## src/rtl/ifetch_unit.sv

```systemverilog
// Instruction fetch stage: issues one req/ack read to instruction memory at a time
// and queues {pc, instr} pairs toward decode; a redirect flushes everything in flight.
module ifetch_unit #(
   parameter int unsigned IMEM_AW = 10,
   parameter int unsigned DEPTH   = 2
) (
   input  logic               clk,
   input  logic               reset,
   input  logic [31:0]        pc_in,
   input  logic               redirect,
   output logic               pc_hold,
   output logic               imem_req,
   output logic [IMEM_AW-1:0] imem_addr,
   input  logic               imem_ack,
   input  logic [31:0]        imem_rdata,
   output logic               id_valid,
   input  logic               id_ready,
   output logic [31:0]        id_instr,
   output logic [31:0]        id_pc
);

   localparam int unsigned PW = (DEPTH > 1) ? $clog2(DEPTH) : 1;
   localparam int unsigned CW = $clog2(DEPTH + 1);

   typedef enum logic [1:0] {
      IDLE  = 2'd0,
      REQ   = 2'd1,
      DRAIN = 2'd2
   } state_t;

   state_t               state_q, state_d;
   logic                 req_d;
   logic [IMEM_AW-1:0]   addr_d;
   logic [31:0]          req_pc_q, req_pc_d;
   logic                 launch;
   logic                 push;
   logic                 pop;

   logic [PW-1:0]        wr_ptr_q, rd_ptr_q;
   logic [CW-1:0]        count_q;
   logic [31:0]          mem_pc_q    [DEPTH];
   logic [31:0]          mem_instr_q [DEPTH];

   // One fetch outstanding at most; held off while reset, redirecting or FIFO full
   assign launch  = !reset && (state_q == IDLE) && !redirect && (count_q < CW'(DEPTH));
   assign pc_hold = !launch;

   assign id_valid = (count_q != '0);
   assign id_instr = mem_instr_q[rd_ptr_q];
   assign id_pc    = mem_pc_q[rd_ptr_q];
   assign pop      = id_valid && id_ready && !redirect;

   // Request state register
   always_ff @(posedge clk or posedge reset) begin
      if (reset) begin
         state_q   <= IDLE;
         imem_req  <= 1'b0;
         imem_addr <= '0;
         req_pc_q  <= '0;
      end else begin
         state_q   <= state_d;
         imem_req  <= req_d;
         imem_addr <= addr_d;
         req_pc_q  <= req_pc_d;
      end
   end

   // Next-state: a request in flight during a redirect must still be acked, then dropped
   always_comb begin
      state_d  = state_q;
      req_d    = imem_req;
      addr_d   = imem_addr;
      req_pc_d = req_pc_q;
      push     = 1'b0;
      case (state_q)
         IDLE: begin
            if (launch) begin
               req_d    = 1'b1;
               addr_d   = pc_in[IMEM_AW-1:0];
               req_pc_d = pc_in;
               state_d  = REQ;
            end
         end
         REQ: begin
            if (imem_ack) begin
               push    = !redirect;
               req_d   = 1'b0;
               state_d = IDLE;
            end else if (redirect) begin
               state_d = DRAIN;
            end
         end
         DRAIN: begin
            if (imem_ack) begin
               req_d   = 1'b0;
               state_d = IDLE;
            end
         end
         default: begin
            req_d   = 1'b0;
            state_d = IDLE;
         end
      endcase
   end

   // Decode FIFO; a redirect clears it and wins over any push or pop
   always_ff @(posedge clk or posedge reset) begin
      if (reset) begin
         wr_ptr_q <= '0;
         rd_ptr_q <= '0;
         count_q  <= '0;
         for (int i = 0; i < DEPTH; i++) begin
            mem_pc_q[i]    <= '0;
            mem_instr_q[i] <= '0;
         end
      end else if (redirect) begin
         wr_ptr_q <= '0;
         rd_ptr_q <= '0;
         count_q  <= '0;
      end else begin
         if (push) begin
            mem_pc_q[wr_ptr_q]    <= req_pc_q;
            mem_instr_q[wr_ptr_q] <= imem_rdata;
            wr_ptr_q              <= wr_ptr_q + PW'(1);
         end
         if (pop) begin
            rd_ptr_q <= rd_ptr_q + PW'(1);
         end
         count_q <= count_q + CW'(push) - CW'(pop);
      end
   end

endmodule

```

## config.mk

```make
export PLATFORM = asap7
export DESIGN_NAME = ifetch_unit
export DESIGN_NICKNAME = d
export VERILOG_FILES = /design/src/rtl/ifetch_unit.sv
export SDC_FILE = /design/constraint.sdc
export NUM_CORES = 1
export LEC_CHECK = 0
export ABC_AREA = 1
export ABC_CLOCK_PERIOD_IN_PS = 1050
export BUFFER_PORTS_ARGS = -buffer_cell BUFx4_ASAP7_75t_R
export CORE_MARGIN = 0.75
export CORE_UTILIZATION = 60
export CORNER = TC
export CTS_BUF_LIST = BUFx16f_ASAP7_75t_R
export DETAILED_ROUTE_END_ITERATION = 16
export PLACE_DENSITY = 0.92
export SLEW_MARGIN = 5
export SYNTH_ARGS = -nofsm -noshare
export SYNTH_HDL_FRONTEND = slang
export SYNTH_SLANG_ARGS = --single-unit
```

## constraint.sdc

```tcl
# times in ps, capacitances in fF
create_clock -name clk -period 1050 [get_ports clk]
set_input_delay 52.5 -clock clk [delete_from_list [all_inputs] [get_ports clk]]
set_output_delay 52.5 -clock clk [all_outputs]
set_load 2 [all_outputs]
```

==> Yosys cells after proc, flatten, opt, wreduce, memory -nomap -nowiden <==
Cells that the tools add are included.
{ "word_totals": {"out_inout_bits": 77, "inputBits": 69, "ff_bits": 177} }
{ "op_classes": {"add_sub_neg": 4, "reduce_logical": 18, "muxes": 25, "n_lt_le_gt_ge": 4, "bitwise_logic": 3, "eq_ne": 6} }
{ "op_table": {"columns": ["op", "n"], "rows": [
  ["$mux W32", 7],
  ["$bwmux W64", 2],
  ["$demux W32 S1", 1],
  ["$mux W2", 5],
  ["$mux W1", 8],
  ["$logic_and A1 B1 Y1", 6],
  ["$pmux W2 S3", 1],
  ["$reduce_and A2 Y1", 3],
  ["$reduce_bool A2 Y1", 3],
  ["$ge A2 B2 Y1 const B", 2],
  ["$ne A2 B2 Y1 const B", 2],
  ["$not A1 Y2", 2],
  ["$logic_not A1 Y1", 3],
  ["$ne A3 B3 Y1 const B", 1],
  ["$reduce_and A3 Y1", 1],
  ["$add A1 B1 Y1 const B", 2],
  ["$add A2 B1 Y2", 1],
  ["$eq A2 B1 Y1 const B", 1],
  ["$eq A2 B2 Y1 const B", 1],
  ["$logic_not A2 Y1", 1],
  ["$lt A2 B1 Y1 const B", 1],
  ["$lt A2 B2 Y1 const B", 1],
  ["$ne A2 B1 Y1 const B", 1],
  ["$pmux W1 S2", 1],
  ["other kinds (3)", 3]
]} }

==> Depth between registers and ports, before layout <==
Gate-level depths: netlist (run 1).
{ "depth": {"word_depth": 6, "mapped_depth": 8, "mapped_depth_nobuf": 6} }

==> Worst setup path after synthesis (run 1) <==
Ideal clock, no wire load.
{ "synth_path": {"path_kind": "in2reg", "start": "input port reset", "end": "register state_q[0]", "t_arrival_ps": 687.0, "path_slack_ps": 340.7, "stages": 3, "t_required_ps": 1027.7, "path_cell_list": "INVx1 AND3x1 AO32x1"} }
{ "synth_via": {"elab_chain_cells": 6} }
{ "synth_rtl": {"columns": ["item", "line_no", "rtl"], "rows": [
  ["start, declared", "8", "input logic reset,"],
  ["$logic_not A1 Y1 (no source line)", null, null],
  ["$logic_and A1 B1 Y1 (3 in a row)", "45", "assign launch = !reset && (state_q == IDLE) && !redirect && (count_q < CW'(DEPTH));"],
  ["$ne A2 B2 Y1 (no source line)", null, null],
  ["$reduce_and A3 Y1 (no source line)", null, null],
  ["end signal, assigned", "61", "state_q <= state_d;"],
  ["end, declared", "31", "state_t state_q, state_d;"]
]} }
No other way between the ends.
A chain may end at the register's enable or synchronous reset.

==> Final worst setup path (run 1) <==
{ "layout_path": {"start": "register state_q[1]", "end": "register mem_pc_q[9] (netlist bit)"} }
{ "layout_via": {"elab_chain_cells": 3} }
{ "layout_rtl": {"columns": ["item", "line_no", "rtl"], "rows": [
  ["$eq A2 B1 Y1", "75", "case (state_q)"],
  ["$mux W1", "75", null],
  ["$reduce_and A2 Y1 (no source line)", null, null],
  ["end signal, assigned by index", "122", "mem_pc_q[wr_ptr_q] <= req_pc_q;"],
  ["end, declared", "41", "logic [31:0] mem_pc_q [DEPTH];"]
]} }
No other way between the ends.

==> metrics, run 1 <==
status=complete, no violations; fin nets=1,110; vias after detailed routing=7,703; Root Driver=BUFx16f; IO Count=146; DRT Wirelength=2.10 mm; DR iter-0 viols=294; initial core utilization=61.0%; setup bufs post-CTS=0; Die Wd=15.5 um; Area Overhead vs Synth=23.0%; Synth cell types=26; Crit. Startpoint=state_q[1]; Worst Tran Pin Value=293 ps; TritonCTS Buffers=17; ratio of cells with drive above 1 in the final layout=32.4%; Slew Limit Headroom=8.45%; routability cong.=0.554; Routed Antenna Nets=0; Mapped Area=118 sq um; Req. time, crit path=1088 ps; Worst Setup End Kind=register; Clock Sinks=167; count of state elements after synthesis=167; CP Launch Type=register; min-delay worst type=input pin to register; sequential area share after synthesis=53.9%; Total GRT Usage=11.0%; Worst-Skew Late Latency=60 ps; CTS max path bufs=2; Core Box Area=193 sq um; final hold vios=0; setup violators final=0; vias per cell=6.68; CTS clk-pin slew, worst paths=12 ps; first-pass GRT wire length=3.50 mm; ant diodes=0; DRC=0; pin count of the biggest net entering global routing=99; number of global-route vias before repair=7,280; min cycle time layout=400 ps; port bufs=145; hold-fix buffer count after cts=0; post_cts resized=0; routed length on M4=231 um; H-tree depth reported by CTS=4; drt first pass iters=4; CTS tree=done; Setup CP Type=register to register; Power Total=0.756 mW; Period Utilization, post-route=38.0%; FMAX=2500 MHz; hold wc startpoint=pc_in[23]; HPWL after DPL=1.37 mm; crit-path max FO=50; RR Startpoint=state_q[1]; M3 WL=1.06 mm; gr ovfl total=0; Row Count=51; Worst Path Arrival=438 ps; wl on M2=723 um; Leak Pwr=108 nW; power per cell area=5230 nW/um^2; syn avg cell area=0.154 sq um; gate count after technology mapping=763; RSZ-0062 raised after global routing=false; die area=240 sq um; max-cap violations=0; synth warn=1; Max VDD drop=0.00180 V; Routed WL per cell=1.82 um; Die Y=15.5 um; Final Skew=6.17 ps; Max Slew Vio Count=0; setup TNS=0 ps; commonest cells after routing, fill and taps aside=DFFASRHQNx1 (167), TIEHIx1 (167), BUFx4 (145), NAND2x1 (112), OA21x2 (107)
kinds of logic (layout without fill, tap and decap cells):
| family | Yosys count | count (layout) | synth area share (%) |
|---|---|---|---|
| and+or+nand+nor | 224 | 224 | 17.1 |
| DFF | 167 | 167 | 53.9 |
| buffers and inverters | 114 | 236 | 6.81 |
| AOI/OAI and AO/OA | 256 | 256 | 22.1 |
| xor gates and xnor gates | 1 | 1 | 0.136 |
| other | 1 | 167 | 0.0372 |
metrics by stage:
| stage | area [sq um] | util (%) | hold slack, ps | worst slack [ps] | instances |
|---|---|---|---|---|---|
| 2_1_floorplan | 125 | - | 61.7 | 341 | 929 |
| 3_3_place_gp | 138 | 71.4 | 63.4 | 557 | 1122 |
| 3_5_place_dp | 138 | 71.4 | 63.9 | 549 | 1122 |
| 4_1_cts | 144 | 74.7 | 21.2 | 544 | 1151 |
| 5_1_grt | 145 | 75.0 | 19.3 | 631 | 1153 |
| 6_report | 145 | 75.0 | 23.4 | 650 | 1153 |
path summary, 6_finish.rpt:
path	endpoint	slack, ps	cells past startpoint
setup / recovery	mem_pc_q[9]	650	5
hold / removal	req_pc_q[23]	23	2
setup reg to reg	mem_pc_q[9]	650	5
hold reg to reg	mem_pc_q[10]	60	1
max in group asynchronous	mem_instr_q[16]	794	3
min in group asynchronous	state_q[0]	25	2
cell type report:
type / instances / area (sq um)
multi-input cells: 481 / 46.2
tie cells: 167 / 7.30
clock inverters: 12 / 0.831
well taps: 102 / 2.97
repair buffers: 153 / 16.0
fillers: 936 / 48.1
flip-flops and latches: 167 / 63.3
clock buffers: 17 / 5.45
inverters: 54 / 2.43
cell usage after synthesis:
| cell | number | area [sq um] |
|---|---|---|
| TIEHIx1 | 1 | 0.0437 |
| BUFx4f | 5 | 0.583 |
| NOR2x2 | 1 | 0.146 |
| XOR2x2 | 1 | 0.160 |
| NAND3x2 | 1 | 0.292 |
| NOR2x1 | 68 | 5.95 |
| OAI21x1 | 28 | 3.27 |
| AOI21x1 | 33 | 3.85 |
| BUFx6f | 4 | 0.583 |
| OA21x2 | 107 | 10.9 |
| AND3x1 | 2 | 0.175 |
| DFFASRHQNx1 | 167 | 63.3 |
| NOR3x1 | 1 | 0.160 |
| AO21x2 | 12 | 1.22 |
| INVx1 | 53 | 2.32 |
| NAND2x2 | 2 | 0.292 |
| AO32x1 | 1 | 0.117 |
| AND2x2 | 34 | 2.97 |
| NAND2x1 | 112 | 9.80 |
| OR3x1 | 1 | 0.0875 |
| OR4x1 | 2 | 0.204 |
| AO21x1 | 75 | 6.56 |
| INVx2 | 1 | 0.0583 |
| BUFx12f | 3 | 0.787 |
| BUFx3 | 12 | 1.05 |
| BUFx2 | 36 | 2.62 |
state kept, by name (all words and copies together), names as in the netlist:
name	cells
mem_instr_q	64
mem_pc_q	64
req_pc_q	23
imem_addr	9
count_q	2
state_q	2
imem_req	1
rd_ptr_q	1
wr_ptr_q	1
where the power goes:
part / internal [mW] / switching, mW / total (mW) / leakage (nW)
Sequential: 0.252 / 0.0377 / 0.290 / 31.8
Combinational: 0.154 / 0.121 / 0.275 / 66.3
Clock: 0.114 / 0.0763 / 0.190 / 9.54
Total: 0.520 / 0.235 / 0.756 / 108
worst max-delay path, cell delays in order (launching register included):
cell and delay (ps):
DFFASRHQNx1 84, NAND3x2 32, NOR2x2 48, NAND2x2 53
BUFx3 92, OA21x2 45
metal layers:
metal	vias up	share of wire, %	global-route usage (%)
M1	2837	-	-
M2	4227	34	25.8
M3	535	51	22.1
M4	104	11	2.77
M5	0	3.8	3.55
M6	0	0	0
M7	-	0	0
(Power assumes the default switching activity.)
==> run 2: changes to the inputs <==
--- a/config.mk
+++ b/config.mk
@@ -6,14 +6,14 @@
 export NUM_CORES = 1
 export LEC_CHECK = 0
 export ABC_AREA = 1
-export ABC_CLOCK_PERIOD_IN_PS = 1050
+export ABC_CLOCK_PERIOD_IN_PS = 350
 export BUFFER_PORTS_ARGS = -buffer_cell BUFx4_ASAP7_75t_R
 export CORE_MARGIN = 0.75
-export CORE_UTILIZATION = 60
+export CORE_UTILIZATION = 52
 export CORNER = TC
 export CTS_BUF_LIST = BUFx16f_ASAP7_75t_R
 export DETAILED_ROUTE_END_ITERATION = 16
-export PLACE_DENSITY = 0.92
+export PLACE_DENSITY = 0.85
 export SLEW_MARGIN = 5
 export SYNTH_ARGS = -nofsm -noshare
 export SYNTH_HDL_FRONTEND = slang
==> constraint.sdc (replaced) <==
# times in ps, capacitances in fF
create_clock -name clk -period 350 [get_ports clk]
set_input_delay 17.5 -clock clk [delete_from_list [all_inputs] [get_ports clk]]
set_output_delay 17.5 -clock clk [all_outputs]
set_load 2 [all_outputs]
==> metrics, run 2 (synthesis gave the netlist of run 1 again) <==
min-delay worst type=input pin to asynchronous set/reset pin; Row Count=55; CP Launch Type=register; design area=151 sq um; H-tree depth reported by CTS=4; Worst Path Arrival=320 ps; CTS max path bufs=2; Worst Tran Pin Value=735 ps; status=finished, violations left; Worst Path Buf+Inv=2; fin nets=1,182; IO Count=146; DRT Wirelength=2.17 mm; min cycle time layout=337 ps; failing checks=negative hold slack, max-slew violations; RSZ-0062 raised after global routing=false; slowest CP cell=DFFASRHQNx1; worst setup slack after placement=66.5 ps; Leak Pwr=114 nW; Core Box Area=223 sq um; worst-path cell chain=BUFx6f, NOR2x1, AO21x1, BUFx4; Worst-Skew Late Latency=60 ps; CTS clk-pin slew, worst paths=14 ps; port bufs=145; number of global-route vias before repair=7,516; Die Wd=16.5 um; die area=273 sq um; Clock Sinks=167; drt first pass iters=3; Worst Setup End Kind=output port; final hold vios=6; max-cap violations=0; gr ovfl total=0; Die Y=16.5 um; FMAX=2970 MHz; commonest cells after routing, fill and taps aside=DFFASRHQNx1 (167), TIEHIx1 (167), BUFx4 (145), NAND2x1 (112), OA21x2 (107); power per cell area=15,300 nW/um^2; setup TNS=0 ps; Slew Limit Headroom=-130%; delay-heaviest family, CP=buffers and inverters; first-pass GRT wire length=3.66 mm; worst hold margin=-10.9 ps; Routed WL per cell=1.76 um; Period Utilization, post-route=96.3%; setup violators final=0; routability cong.=0.557; Final Skew=6.48 ps; initial core utilization=52.7%; ratio of cells with drive above 1 in the final layout=36.9%; vias per cell=6.43; ant diodes=0; Area Overhead vs Synth=28.4%; TritonCTS Buffers=17; Placed Area=139 sq um; worst setup margin=12.8 ps; DRC=0; Max VDD drop=0.00556 V; slowest stage delay, CP=65 ps; Setup CP Type=register to output port; pin count of the biggest net entering global routing=168; post_cts resized=0; Root Driver=BUFx16f; largest registers=mem_instr_q (64), mem_pc_q (64), req_pc_q (23); crit-path max FO=98; HPWL after DPL=1.42 mm; CTS tree=done; Routed Antenna Nets=0; Total GRT Usage=10.1%; DR iter-0 viols=149; Max Slew Vio Count=145; vias after detailed routing=7,943; Req. time, crit path=333 ps
==> run 2: cell types whose count changed in the layout (fill, tap and decap cells not counted) <==
cell          delta
INVx6            -1
INVx4            +1
BUFx2           +66
INVx5            +1
BUFx6f           +8
INVx3            -1
BUFx3            -2
BUFx16f          -2
BUFx10           +2
CKINVDCx5p33     +2
==> run 2: per-layer routing <==
layer	GRT usage (%)	wire, um	share of wire [%]	vias up
M1	-	-	-	2983
M2	23.8	783	36	4369
M3	20.1	1110	51	481
M4	2.68	205	9.4	110
M5	2.96	77	3.5	0
M6	0	0	0	0
M7	0	0	0	-
==> run 2: metrics by stage <==
stage	util, %	std cells	total power, mW
finish	67.7	1235	2.30
floorplan	-	929	1.45
CTS	67.7	1235	2.31
detailed placement	62.4	1138	1.71
global route	67.7	1235	2.37
global placement	62.4	1138	1.70
==> run 2: worst min-delay path: cells and delay by family <==
kind,cells,cell delay (ps)
buf+inv,3,61
==> run 2: cell type report <==
| type | count | area, sq um |
|---|---|---|
| fillers | 1065 | 72.0 |
| repair buffers | 225 | 21.6 |
| well taps | 110 | 3.21 |
| inverters | 54 | 2.43 |
| tie cells | 167 | 7.30 |
| clock inverters | 14 | 1.47 |
| multi-input cells | 481 | 46.2 |
| flip-flops and latches | 167 | 63.3 |
| clock buffers | 17 | 5.45 |
==> run 2: power by group <==
part           switching (mW)  total (mW)  internal (mW)
clock network           0.242       0.588          0.347
logic                   0.368       0.842          0.474
registers               0.114       0.873          0.759
==> run 2: timing repair <==
action / 4_1_cts / 5_1_grt
setup buffers: 0 / 0
hold endpoints to repair: 98 / 0
hold buffers: 66 / 0
==> run 2: path summary, 6_finish.rpt <==
path | slack [ps] | depth (start not counted) | endpoint | start
max | 13 | 4 | id_pc[10] | rd_ptr_q
min | -11 | 3 | req_pc_q[30] | reset
max reg2reg | 42 | 5 | imem_addr[3] | state_q[1]
min reg2reg | 60 | 1 | mem_pc_q[19] | req_pc_q[19]
max in group asynchronous | 120 | 3 | req_pc_q[14] | reset
min in group clk | 4 | 3 | req_pc_q[27] | pc_in[27]
